File: config.mk
export PLATFORM = asap7
export DESIGN_NAME = axi_burst_writer
export DESIGN_NICKNAME = d
export VERILOG_FILES = /design/src/rtl/axi_burst_writer.sv
export SDC_FILE = /design/constraint.sdc
export NUM_CORES = 1
export LEC_CHECK = 0
export BUFFER_PORTS_ARGS = -buffer_cell BUFx2_ASAP7_75t_R
export CORE_ASPECT_RATIO = 0.8
export CORE_MARGIN = 1.5
export CORE_UTILIZATION = 54
export CORNER = TC
export DETAILED_ROUTE_END_ITERATION = 8
export GPL_TIMING_DRIVEN = 0
export PLACE_DENSITY = 0.82
export SETUP_SLACK_MARGIN = 2.0
export SLEW_MARGIN = 20
export SYNTH_ARGS = -nofsm -noshare
export SYNTH_HDL_FRONTEND = slang
export SYNTH_SLANG_ARGS = --single-unit
File: constraint.sdc
# times in ps, capacitances in fF
create_clock -name ACLK -period 805 [get_ports ACLK]
set_clock_uncertainty 5 [all_clocks]
set_input_delay 80.5 -clock ACLK [delete_from_list [all_inputs] [get_ports ACLK]]
set_output_delay 80.5 -clock ACLK [all_outputs]
set_load 2 [all_outputs]
File: src/rtl/axi_burst_writer.sv
// axi_burst_writer
//   AXI4 write-only burst master. Takes a (base address, beat count) command plus
//   a valid/ready data stream and issues INCR bursts of at most MAX_BURST beats
//   that never cross a 4 KB boundary. Only one burst is outstanding at a time,
//   and AW always completes before the first W beat of its burst.
//
// Ports
//   ACLK, ARESETn          clock (rising edge), async active-low reset
//   cmd_valid/cmd_ready    command handshake; cmd_ready is high only when idle
//   cmd_addr, cmd_beats    byte base address (sub-beat bits ignored), total beats
//                          (0 = no-op)
//   s_data/s_strb          write stream payload, forwarded to WDATA/WSTRB
//   s_valid/s_ready        write stream handshake
//   AW*/W*/B*              AXI4 write address, data and response channels
//   busy                   high whenever a command is in progress
//   done                   one-cycle pulse when a command finishes
//   err                    sticky: a SLVERR/DECERR was seen during the current
//                          command

module axi_burst_writer #(
  parameter int unsigned DATA_WIDTH = 64,
  parameter int unsigned ADDR_WIDTH = 32,
  parameter int unsigned MAX_BURST  = 16,
  parameter int unsigned STRB_WIDTH = DATA_WIDTH / 8
) (
  input  logic                  ACLK,
  input  logic                  ARESETn,
  // Command
  input  logic                  cmd_valid,
  output logic                  cmd_ready,
  input  logic [ADDR_WIDTH-1:0] cmd_addr,
  input  logic [15:0]           cmd_beats,
  // Write stream
  input  logic [DATA_WIDTH-1:0] s_data,
  input  logic [STRB_WIDTH-1:0] s_strb,
  input  logic                  s_valid,
  output logic                  s_ready,
  // AXI write address channel
  output logic [ADDR_WIDTH-1:0] AWADDR,
  output logic [7:0]            AWLEN,
  output logic [2:0]            AWSIZE,
  output logic [1:0]            AWBURST,
  output logic                  AWVALID,
  input  logic                  AWREADY,
  // AXI write data channel
  output logic [DATA_WIDTH-1:0] WDATA,
  output logic [STRB_WIDTH-1:0] WSTRB,
  output logic                  WLAST,
  output logic                  WVALID,
  input  logic                  WREADY,
  // AXI write response channel
  input  logic [1:0]            BRESP,
  input  logic                  BVALID,
  output logic                  BREADY,
  // Status
  output logic                  busy,
  output logic                  done,
  output logic                  err
);

  localparam int unsigned AddrLsb = $clog2(STRB_WIDTH);

  // Clears the sub-beat address bits so every burst is size-aligned.
  localparam logic [ADDR_WIDTH-1:0] AddrMask =
      ~((ADDR_WIDTH'(1) << AddrLsb) - ADDR_WIDTH'(1));

  typedef enum logic [2:0] {
    StIdle,
    StAddr,
    StData,
    StResp,
    StDone
  } state_e;

  state_e                state_q;
  logic [ADDR_WIDTH-1:0] addr_q;     // start address of the current burst
  logic [15:0]           remain_q;   // beats not yet covered by a finished burst
  logic [15:0]           len_q;      // beats in the current burst
  logic [15:0]           beat_q;     // W beats still to send in the current burst
  logic [ADDR_WIDTH-1:0] awaddr_q;
  logic [7:0]            awlen_q;
  logic                  awvalid_q;
  logic                  done_q;
  logic                  err_q;

  // Burst length: limited by what is left, by MAX_BURST and by the room up to
  // the next 4 KB page. Offsets are beat-aligned so the room is at least 1.
  function automatic logic [15:0] burst_len(input logic [11:0] page_off,
                                            input logic [15:0] remain);
    logic [15:0] room;
    logic [15:0] len;
    room = (16'd4096 - {4'd0, page_off}) >> AddrLsb;
    len  = remain;
    if (len > 16'(MAX_BURST)) begin
      len = 16'(MAX_BURST);
    end
    if (len > room) begin
      len = room;
    end
    return len;
  endfunction

  logic [ADDR_WIDTH-1:0] cmd_addr_aligned;
  logic [ADDR_WIDTH-1:0] next_addr;
  logic [15:0]           next_remain;
  logic [15:0]           first_len;
  logic [15:0]           next_len;

  assign cmd_addr_aligned = cmd_addr & AddrMask;
  assign first_len        = burst_len(cmd_addr_aligned[11:0], cmd_beats);
  // Address and remaining count after the current burst retires (address wraps).
  assign next_addr        = addr_q + (ADDR_WIDTH'(len_q) << AddrLsb);
  assign next_remain      = remain_q - len_q;
  assign next_len         = burst_len(next_addr[11:0], next_remain);

  always_ff @(posedge ACLK or negedge ARESETn) begin
    if (!ARESETn) begin
      state_q   <= StIdle;
      addr_q    <= '0;
      remain_q  <= '0;
      len_q     <= '0;
      beat_q    <= '0;
      awaddr_q  <= '0;
      awlen_q   <= '0;
      awvalid_q <= 1'b0;
      done_q    <= 1'b0;
      err_q     <= 1'b0;
    end else begin
      done_q <= 1'b0;
      unique case (state_q)
        StIdle: begin
          // cmd_ready is high throughout this state, so cmd_valid is the handshake.
          if (cmd_valid) begin
            addr_q   <= cmd_addr_aligned;
            remain_q <= cmd_beats;
            err_q    <= 1'b0;
            if (cmd_beats == 16'd0) begin
              state_q <= StDone;
              done_q  <= 1'b1;
            end else begin
              state_q   <= StAddr;
              len_q     <= first_len;
              awaddr_q  <= cmd_addr_aligned;
              awlen_q   <= 8'(first_len - 16'd1);
              awvalid_q <= 1'b1;
            end
          end
        end

        StAddr: begin
          // AW fields are registers that only change on entry, so they hold
          // steady until the handshake.
          if (AWREADY) begin
            awvalid_q <= 1'b0;
            beat_q    <= len_q;
            state_q   <= StData;
          end
        end

        StData: begin
          if (s_valid && WREADY) begin
            beat_q <= beat_q - 16'd1;
            if (beat_q == 16'd1) begin
              state_q <= StResp;
            end
          end
        end

        StResp: begin
          if (BVALID) begin
            // Error responses are recorded but the remaining bursts still go out.
            if (BRESP[1]) begin
              err_q <= 1'b1;
            end
            addr_q   <= next_addr;
            remain_q <= next_remain;
            if (next_remain == 16'd0) begin
              state_q <= StDone;
              done_q  <= 1'b1;
            end else begin
              state_q   <= StAddr;
              len_q     <= next_len;
              awaddr_q  <= next_addr;
              awlen_q   <= 8'(next_len - 16'd1);
              awvalid_q <= 1'b1;
            end
          end
        end

        StDone: begin
          state_q <= StIdle;
        end

        default: begin
          state_q <= StIdle;
        end
      endcase
    end
  end

  logic in_data;
  assign in_data = (state_q == StData);

  assign cmd_ready = (state_q == StIdle);
  assign busy      = (state_q != StIdle);
  assign done      = done_q;
  assign err       = err_q;

  assign AWADDR  = awaddr_q;
  assign AWLEN   = awlen_q;
  assign AWSIZE  = 3'(AddrLsb);
  assign AWBURST = 2'b01;
  assign AWVALID = awvalid_q;

  // W is a pass-through of the stream, opened only while a burst is in DATA.
  assign WVALID  = in_data & s_valid;
  assign WDATA   = s_data;
  assign WSTRB   = s_strb;
  assign WLAST   = in_data & (beat_q == 16'd1);
  assign s_ready = in_data & WREADY;

  assign BREADY  = (state_q == StResp);

  // Only BRESP[1] distinguishes the error responses that matter here.
  logic unused_bresp;
  assign unused_bresp = BRESP[0];

endmodule
==> flow_metrics.tcl, run 1 <==
set metrics [dict create \
    status "finished, final reports clean" \
    h-tree-depth 3 \
    gr-total-overflow 0 \
    worstPathMaxFanout 6 \
    synth_top_area_share_pct 35.7 \
    numPortBuffers 173 \
    ys.warnings.count 1 \
    clock_path_buffers 2 \
    detail-route-antenna-nets 0 \
    globalplace.congestion 0.592 \
    antenna-diode-count 0 \
    grt_first_pass_wirelength_um 4610 \
    setup_violations 0 \
    ir_drop_v 0.00364 \
    maxCapViolations 0 \
    viasPerCell 7.39 \
    ios 255 \
    criticalPathCategory "reg2reg" \
    dr_wl_m3_um 1360 \
    crit_buf_inv 1 \
    setup-tns-final_ps 0 \
    cp.arrival_ps 747 \
    cpMostUsedCell "OR4x1" \
    endpoint_kind "register" \
    n_fill_cell 1209 \
    synth-seq-area-share_pct 35.7 \
    synth_top_cell_by_area "DFFASRHQNx1" \
    m2Wirelength_um 1000 \
    drive_above_1_share_pct 43.9 \
    numCtsBuffers 9 \
    cts.clk_slew.worst_paths_ps 33 \
    dr_total_vias 9787 \
    drtPass1Iterations 4 \
    die_area_um2 319 \
    syn_to_final_growth_pct 19.5 \
    cp-start-kind "register" \
    numClockSinks 112 \
    final_area_um2 142 \
    wire_per_inst_um 2.29 \
    power.density_nw_per_um2 8780 \
    crit_cells 14 \
    worstPathRequired_ps 872 \
    synth_area_leaders "DFFASRHQNx1, BUFx2, AO21x1" \
    seqCellArea_um2 42.5 \
    die_height_um 16.3 \
    grt_max_degree 49 \
    dp_hpwl_um 2430 \
    max_slew_margin_pct 68.5 \
    slowest_stage "DFFASRHQNx1" \
    dr.first_iter.drc_count 227 \
    cpPeakStageDelay_ps 82 \
    placed_area_um2 140 \
    worst_pin_slew_ps 101 \
    post-route-period-util_pct 84.4 \
    cts_hold_buf 0 \
    synthCells 922 \
    ys_async_sr_fraction_pct 100 \
    cts_resized 0 \
    hold_viol 0 \
    cp_cell_sequence "INVx1 -> FAx1 -> OA21x2 -> OA222x2 -> OR4x1 -> OR4x1 -> OR4x1 -> OR4x1 -> OR3x1 -> OR3x2 -> OR3x1 -> AND3x1 -> AO21x1 -> OA21x2" \
    avgSynthCellArea_um2 0.129 \
    track_usage_pct 11.2 \
    r2r_cells 14 \
    grt_pass1_vias 8731 \
    clkLatencyLatePin_ps 72 \
    fmax_mhz 1470 \
    remaining_drc_errors 0 \
    rsz0062_at_grt "false" \
    hold_class "in2async" \
    p_leak_nw 103 \
    drt_wl_total_um 3030 \
    cts_setup_buffers 0 \
    wl_m4_um 430 \
    finalCriticalPeriod_ps 680 \
    rows 48 \
    cpLargestDelayFamily "simple AND/OR/NAND/NOR gates" \
    syn_area_um2 119 \
    core-area_um2 214 \
    cts_tree "built" \
    start_util_pct 55.5 \
    synth_most_common_cell "BUFx2" \
    fin_nets 1354 \
    yosysUniqueCellTypes 40 \
    synth-seq-cells 112 \
    multiInputGateArea_um2 63.1 \
    yosys_most_used_dff "DFFASRHQNx1" \
    maxSlewViolCount 0 \
    synth_common_cells "BUFx2, DFFASRHQNx1, INVx1" \
    chipWidth_um 19.6 \
    cts_root_buf "BUFx4" \
]
==> path summary, 6_finish.rpt <==
check	from	slack, ps	end
max	len_q[1]	125	AWADDR[31]
max in group asynchronous	ARESETn	696	AWADDR[1]
min reg2reg	AWADDR[1]	49	AWADDR[1]
min	ARESETn	7	remain_q[9]
min in group ACLK	BRESP[1]	20	err
max reg2reg	len_q[1]	125	AWADDR[31]
==> metal layers <==
layer | vias to the layer above | track usage, % | part of all wire, %
M2 | 5096 | 25.4 | 33
M5 | 0 | 4.75 | 7.8
M1 | 3554 | - | -
M4 | 226 | 3.68 | 14
M6 | 0 | 0 | 0
M7 | - | 0 | 0
M3 | 911 | 21.3 | 45
==> flip-flops by register name (all words and copies together), names as in the netlist <==
register	count
done	1
err	1
beat_q	16
AWADDR	32
AWLEN	5
remain_q	16
len_q	5
addr_q	32
state_q	3
AWVALID	1
==> kinds of logic after synthesis <==
logic type	share of synthesized area (%)
other cells	0.0736
xor+xnor	7.02
fa+ha+maj	1.45
simple gates	21.3
flops	35.7
compound gates	23.4
buf+inv	11.0
==> power breakdown <==
part	leakage (nW)	internal [W]	switching, W
combinational	82.0	0.000403	0.000426
clock	1.92	0.0000265	0.0000613
sequential	19.4	0.000259	0.0000701
total	103	0.000688	0.000558
==> cell type report <==
cell class / count / area share, %
Multi-Input combinational cell: 592 / 44.5
Sequential cell: 112 / 29.9
Timing Repair Buffer: 175 / 9.52
Buffer: 125 / 6.44
Tie cell: 117 / 3.60
Inverter: 91 / 2.80
Tap cell: 96 / 1.97
Clock buffer: 10 / 0.698
Clock inverter: 6 / 0.585
==> worst register-to-register path, stage by stage, from the launching register on <==
cell and delay (ps):
DFFASRHQNx1 82, INVx1 51, FAx1 43, OA21x2 30, OA222x2 32, OR4x1 52
OR4x1 62, OR4x1 62, OR4x1 62, OR3x1 48, OR3x2 50, OR3x1 33
AND3x1 17, AO21x1 25, OA21x2 26
==> cell usage in the layout, fill, tap and decap left out, types with 18 or more instances in the layout <==
cell	instances
OA21x2	52
NAND2x1	51
AOI21x1	31
AO21x1	78
NOR2x1	28
OR3x1	29
OR4x1	18
OR2x2	25
DFFASRHQNx1	112
AO32x1	18
AND2x2	54
BUFx2	296
AND3x1	44
INVx1	91
XNOR2x2	38
TIEHIx1	115
OAI21x1	25
==> through the flow <==
stage               hold WS (ps)  util, %  power, W  worst slack, ps  instances
floorplan                   49.8        -   0.00102              194       1037
global placement            52.0     65.0   0.00115              139       1306
detailed placement          52.3     65.4   0.00116              138       1308
CTS                         6.38     66.3   0.00124              135       1324
global route                4.19     66.3   0.00129              111       1324
finish                      7.45     66.3   0.00125              125       1324
Power figures use the tool's default switching activity.
==> inputs of run 2 (changes only) <==
--- a/config.mk
+++ b/config.mk
@@ -8,11 +8,11 @@
 export BUFFER_PORTS_ARGS = -buffer_cell BUFx2_ASAP7_75t_R
 export CORE_ASPECT_RATIO = 0.8
 export CORE_MARGIN = 1.5
-export CORE_UTILIZATION = 54
+export CORE_UTILIZATION = 49
 export CORNER = TC
 export DETAILED_ROUTE_END_ITERATION = 8
 export GPL_TIMING_DRIVEN = 0
-export PLACE_DENSITY = 0.82
+export PLACE_DENSITY = 0.79
 export SETUP_SLACK_MARGIN = 2.0
 export SLEW_MARGIN = 20
 export SYNTH_ARGS = -nofsm -noshare
==> constraint.sdc (replaced) <==
# times in ps, capacitances in fF
create_clock -name ACLK -period 545 [get_ports ACLK]
set_clock_uncertainty 5 [all_clocks]
set_input_delay 54.5 -clock ACLK [delete_from_list [all_inputs] [get_ports ACLK]]
set_output_delay 54.5 -clock ACLK [all_outputs]
set_load 2 [all_outputs]
==> run 2 against run 1 <==
  * The flow now finishes with violations (setup timing)
  * Combinational power is 56% higher
  * Core utilization is 5.2 points lower
  * Highest routed layer unchanged
  * Largest power group unchanged
  * Critical endpoint is now AWLEN[7]
  * Wire length is 1.1% higher
  * Die area is 8.4% higher
  * Hold slack worse by 4.0 ps
  * Clock-buffer cell count is 2 higher
  * Register-to-register slack worse by 160 ps
  * Setup slack worse by 160 ps
  * Sequential share of layout area is 0.89 points lower
  * First-iteration DRC count is 3.1% lower
==> flow_metrics.tcl, run 2 (synthesized netlist as in run 1, its figures left out) <==
set metrics [dict create \
    clock_path_buffers 2 \
    start_util_pct 49.6 \
    drt_wl_total_um 3060 \
    track_usage_pct 10.5 \
    syn_to_final_growth_pct 23.2 \
    wl_m4_um 441 \
    worstPathMaxFanout 7 \
    worstPathRequired_ps 594 \
    cp.arrival_ps 631 \
    drive_above_1_share_pct 46.2 \
    endpoint_kind "register" \
    chipWidth_um 20.4 \
    cts.clk_slew.worst_paths_ps 33 \
    detail-route-antenna-nets 0 \
    maxCapViolations 0 \
    core-area_um2 239 \
    switchingPower_w 0.000838 \
    wire_per_inst_um 2.24 \
    placed_area_um2 140 \
    cp-start-kind "register" \
    failed_checks "setup timing" \
    clkLatencyLatePin_ps 72 \
    m2Wirelength_um 1050 \
    fin_nets 1391 \
    cts_tree "built" \
    die_height_um 16.9 \
    ir_drop_v 0.00441 \
    power.density_nw_per_um2 13000 \
    grt_max_degree 43 \
    finalCriticalPeriod_ps 582 \
    fmax_mhz 1720 \
    rows 51 \
    ios 255 \
    dr.first_iter.drc_count 220 \
    regToRegSetupSlack_ps -37 \
    numCtsBuffers 9 \
    rsz0062_at_grt "true" \
    setup-tns-final_ps -339 \
    numClockSinks 112 \
    grt_pass1_vias 9000 \
    dr_total_vias 9940 \
    status "finished, violations left" \
    dp_hpwl_um 2420 \
    layout_commonest_cell "BUFx2" \
    max_slew_margin_pct 71.7 \
    p_int_w 0.00107 \
    cts_root_buf "BUFx4" \
    post-route-period-util_pct 107 \
    seqPwrFrac_pct 25.3 \
    dr.max_layer_used "M5" \
    fin_ws_ps -36.7 \
    p_leak_nw 111 \
    comb_power_share_pct 67.4 \
    hold_class "in2reg" \
    maxSlewViolCount 0 \
    swShare_pct 43.9 \
    numPortBuffers 173 \
    hold_viol 0 \
    viasPerCell 7.27 \
    final_area_um2 146 \
    remaining_drc_errors 0 \
    criticalPathCategory "reg2reg" \
    drtPass1Iterations 4 \
    n_fill_cell 1338 \
    h-tree-depth 3 \
    clkPwrFrac_pct 7.3 \
    fin_util_pct 61.1 \
    globalplace.congestion 0.590 \
    layout_common_cells "BUFx2, TIEHIx1, DFFASRHQNx1" \
    setup_violations 23 \
    worst_pin_slew_ps 90.6 \
    grt_first_pass_wirelength_um 4660 \
    dr_wl_m3_um 1360 \
    die_area_um2 345 \
    gr-total-overflow 0 \
    antenna-diode-count 0 \
]
-- run 2: cell count changes in the layout (fill, tap and decap cells not counted), sizes merged --
cell	delta
BUF	+39
INV	-2
-- run 2: layout make-up --
class,instances,area (µm²),share of cell area (%)
inverters,91,4.07,2.78
well taps,102,2.97,2.03
tie cells,117,5.12,3.50
repair buffers,212,16.6,11.3
clock inverters,4,0.642,0.438
multi-input cells,592,63.7,43.6
clock buffers,12,1.37,0.937
flip-flops and latches,112,42.5,29.0
plain buffers,125,9.39,6.42
-- run 2: stage by stage --
step	total power (W)	setup slack [ps]	hold WS (ps)	cells
2_1_floorplan	0.00150	-40.0	28.3	1037
3_3_place_gp	0.00169	-86.8	52.2	1312
3_5_place_dp	0.00171	-89.6	52.4	1314
4_1_cts	0.00188	-28.8	0.925	1361
5_1_grt	0.00197	-43.8	0.861	1367
6_report	0.00191	-36.7	3.42	1367
-- run 2: path summary, 6_finish.rpt --
path,from,to,cells after the start
worst max-delay path,len_q[0],AWLEN[7],16
worst min-delay path,cmd_beats[2],remain_q[2],2
worst max register to register,len_q[0],AWLEN[7],16
worst min register to register,AWADDR[2],AWADDR[2],1
max in group asynchronous,ARESETn,beat_q[1],3
min in group asynchronous,ARESETn,AWADDR[17],2
-- run 2: timing repair --
item                                    in CTS  in global routing
setup buffers                               24                  5
hold buffers                                 7                  1
pin swaps                                   31                 18
gates resized for setup                     14                  7
endpoints found under the setup margin      47                 40
hold endpoints to repair                    38                  1
-- run 2: power by group through the flow --
stage	Combinational (W)	Sequential, W	Clock (W)
floorplan	0.00102	0.000479	0
global placement	0.00120	0.000492	0
detailed placement	0.00122	0.000493	0
CTS	0.00126	0.000482	0.000139
global route	0.00134	0.000491	0.000146
finish	0.00129	0.000483	0.000139
-- run 2: metal layers --
| metal | vias up | track usage (%) |
|---|---|---|
| M1 | 3628 | - |
| M5 | 0 | 4.10 |
| M4 | 211 | 3.75 |
| M7 | - | 0 |
| M2 | 5184 | 24.5 |
| M6 | 0 | 0 |
| M3 | 917 | 19.4 |
-- run 2: worst max-delay path, cell delays in order (launching register included) --
cell and delay, ps:
DFFASRHQNx1 64, BUFx6f 21, INVx4 7, AND2x4 19
FAx1 46, XNOR2x2 50, XNOR2x2 29, OR3x1 34
OA21x2 27, OR4x1 40, OR4x1 42, OR3x1 34
AO21x1 26, BUFx6f 22, AOI211x1 28, AND5x1 46
AO22x1 23
==> inputs of run 3 (changes only) <==
--- a/config.mk
+++ b/config.mk
@@ -12,7 +12,7 @@
 export CORNER = TC
 export DETAILED_ROUTE_END_ITERATION = 8
 export GPL_TIMING_DRIVEN = 0
-export PLACE_DENSITY = 0.79
+export PLACE_DENSITY_LB_ADDON = 0.05
 export SETUP_SLACK_MARGIN = 2.0
 export SLEW_MARGIN = 20
 export SYNTH_ARGS = -nofsm -noshare
==> run 3 against run 2 <==
  * Clock-buffer cell count is 1 lower
  * The run still ends with setup timing unresolved
  * Sequential share of layout area is 0.37 points lower
  * Highest routed layer is now M6
  * Critical endpoint unchanged
  * Non-clock buffer count is 11 higher
  * Sequential power hardly changed
==> flow_metrics.tcl, run 3 (synthesized netlist as in run 1, its figures left out) <==
set metrics [dict create \
    drt_wl_total_um 3160 \
    cpPeakStageDelay_ps 65 \
    grt_pass1_vias 8711 \
    gr-total-overflow 0 \
    drive_above_1_share_pct 46.9 \
    placed_area_um2 140 \
    core-area_um2 239 \
    fin_util_pct 61.9 \
    drtPass1Iterations 4 \
    fmax_mhz 1720 \
    cpLargestDelayFamily "simple AND/OR/NAND/NOR gates" \
    setup_violations 27 \
    chipWidth_um 20.4 \
    cp-start-kind "register" \
    ir_drop_v 0.00399 \
    criticalPathCategory "reg2reg" \
    finalCriticalPeriod_ps 581 \
    clkLatencyLatePin_ps 72 \
    worstPathRequired_ps 593 \
    fin_nets 1402 \
    worst_pin_slew_ps 79.7 \
    cts_tree "built" \
    h-tree-depth 3 \
    hold_depth 3 \
    switchingPower_w 0.000847 \
    maxCapViolations 0 \
    clkPwrFrac_pct 7.0 \
    cts.clk_slew.worst_paths_ps 35 \
    dp_hpwl_um 2440 \
    hold_class "in2reg" \
    max_slew_margin_pct 75.1 \
    grt_first_pass_wirelength_um 4700 \
    ios 255 \
    numCtsBuffers 9 \
    power.density_nw_per_um2 13100 \
    layout_common_cells "BUFx2, TIEHIx1, DFFASRHQNx1" \
    wire_per_inst_um 2.29 \
    numClockSinks 112 \
    clock_path_buffers 2 \
    r2r_cells 17 \
    antenna-diode-count 0 \
    cp.arrival_ps 629 \
    cp_cell_sequence "BUFx6f -> INVx5 -> AND2x4 -> FAx1 -> BUFx3 -> AO22x2 -> OAI21x1 -> AND3x4 -> XNOR2x2 -> OR3x1 -> OR4x1 -> OR3x1 -> AO21x1 -> BUFx6f -> AOI211x1 -> AND5x1 -> AO22x1" \
    die_height_um 16.9 \
    viasPerCell 7.17 \
    p_int_w 0.00109 \
    post-route-period-util_pct 107 \
    fin_ws_ps -36.0 \
    layout_commonest_cell "BUFx2" \
    p_leak_nw 114 \
    start_util_pct 49.6 \
    dr_wl_m3_um 1320 \
    maxSlewViolCount 0 \
    endpoint_kind "register" \
    globalplace.congestion 0.572 \
    failed_checks "setup timing" \
    rsz0062_at_grt "true" \
    crit_cells 17 \
    detail-route-antenna-nets 0 \
    slowest_stage "DFFASRHQNx1" \
    grt_max_degree 47 \
    cts_root_buf "BUFx4" \
    rows 51 \
    dr_total_vias 9881 \
    comb_power_share_pct 68.0 \
    syn_to_final_growth_pct 24.8 \
    numPortBuffers 173 \
    status "finished, violations left" \
    swShare_pct 43.7 \
    hold_viol 0 \
    seqPwrFrac_pct 25.0 \
    wl_m4_um 460 \
    crit_buf_inv 4 \
    m2Wirelength_um 1260 \
    finalPower_w 0.00194 \
    remaining_drc_errors 0 \
    final_area_um2 148 \
    worstPathMaxFanout 7 \
    die_area_um2 345 \
    dr.first_iter.drc_count 279 \
    track_usage_pct 10.8 \
]
[run 3: cell types whose count changed in the layout (fill, tap and decap cells not counted), sizes merged]
cell | previous run | this run
INV | 94 | 95
BUF | 349 | 359
[run 3: layout make-up]
cell class	instances	area [µm²]
clock buffer	11	1.27
inverter	91	4.08
fill	1395	91.2
tap	102	2.97
sequential	112	42.5
buffer	125	9.94
tie	117	5.12
clock inverter	5	0.685
timing repair buffer	223	17.9
multi-input combinational	592	63.8
[run 3: routing by layer]
| layer | track usage (%) | vias up | share of wire, % |
|---|---|---|---|
| M4 | 3.99 | 114 | 15 |
| M2 | 27.8 | 5362 | 40 |
| M3 | 18.9 | 753 | 42 |
| M1 | - | 3650 | - |
| M5 | 2.34 | 2 | 3.5 |
| M7 | 0 | - | 0 |
| M6 | 0 | 0 | 0.063 |
[run 3: power groups by stage]
stage / sequential (W) / combinational, W / clock (W)
global placement: 0.000493 / 0.00121 / 0
CTS: 0.000484 / 0.00128 / 0.000137
floorplan: 0.000479 / 0.00102 / 0
detailed placement: 0.000493 / 0.00122 / 0
finish: 0.000484 / 0.00132 / 0.000135
global route: 0.000492 / 0.00137 / 0.000143
[run 3: metrics by stage]
stage / setup WS (ps) / setup TNS [ps] / hold WS [ps] / std cells
finish: -36.0 / -318 / 10.5 / 1378
global route: -45.2 / -700 / 6.45 / 1378
CTS: -28.2 / -206 / 8.15 / 1367
detailed placement: -93.8 / -2055 / 51.9 / 1314
global placement: -90.5 / -1994 / 51.5 / 1312
floorplan: -40.0 / -306 / 28.3 / 1037
[run 3: what timing repair did]
item	4_1_cts	5_1_grt
hold endpoints to repair	31	0
endpoints found under the setup margin	47	45
setup buffers	26	9
hold buffers	11	0
gates cloned	0	2
pin swaps	30	23
gates resized for setup	22	24
[run 3: final timing paths]
kind / startpoint / endpoint / slack (ps)
setup / recovery: len_q[0] / AWLEN[7] / -36
hold / removal: cmd_beats[12] / remain_q[12] / 11
setup reg to reg: len_q[0] / AWLEN[7] / -36
hold reg to reg: AWADDR[1] / AWADDR[1] / 50
max in group asynchronous: ARESETn / AWADDR[9] / 442
min in group asynchronous: ARESETn / AWADDR[23] / 15
[run 3: worst min-delay path, cell delays in order]
cell	delay, ps
BUFx2	16
AO21x1	20
AO21x1	17
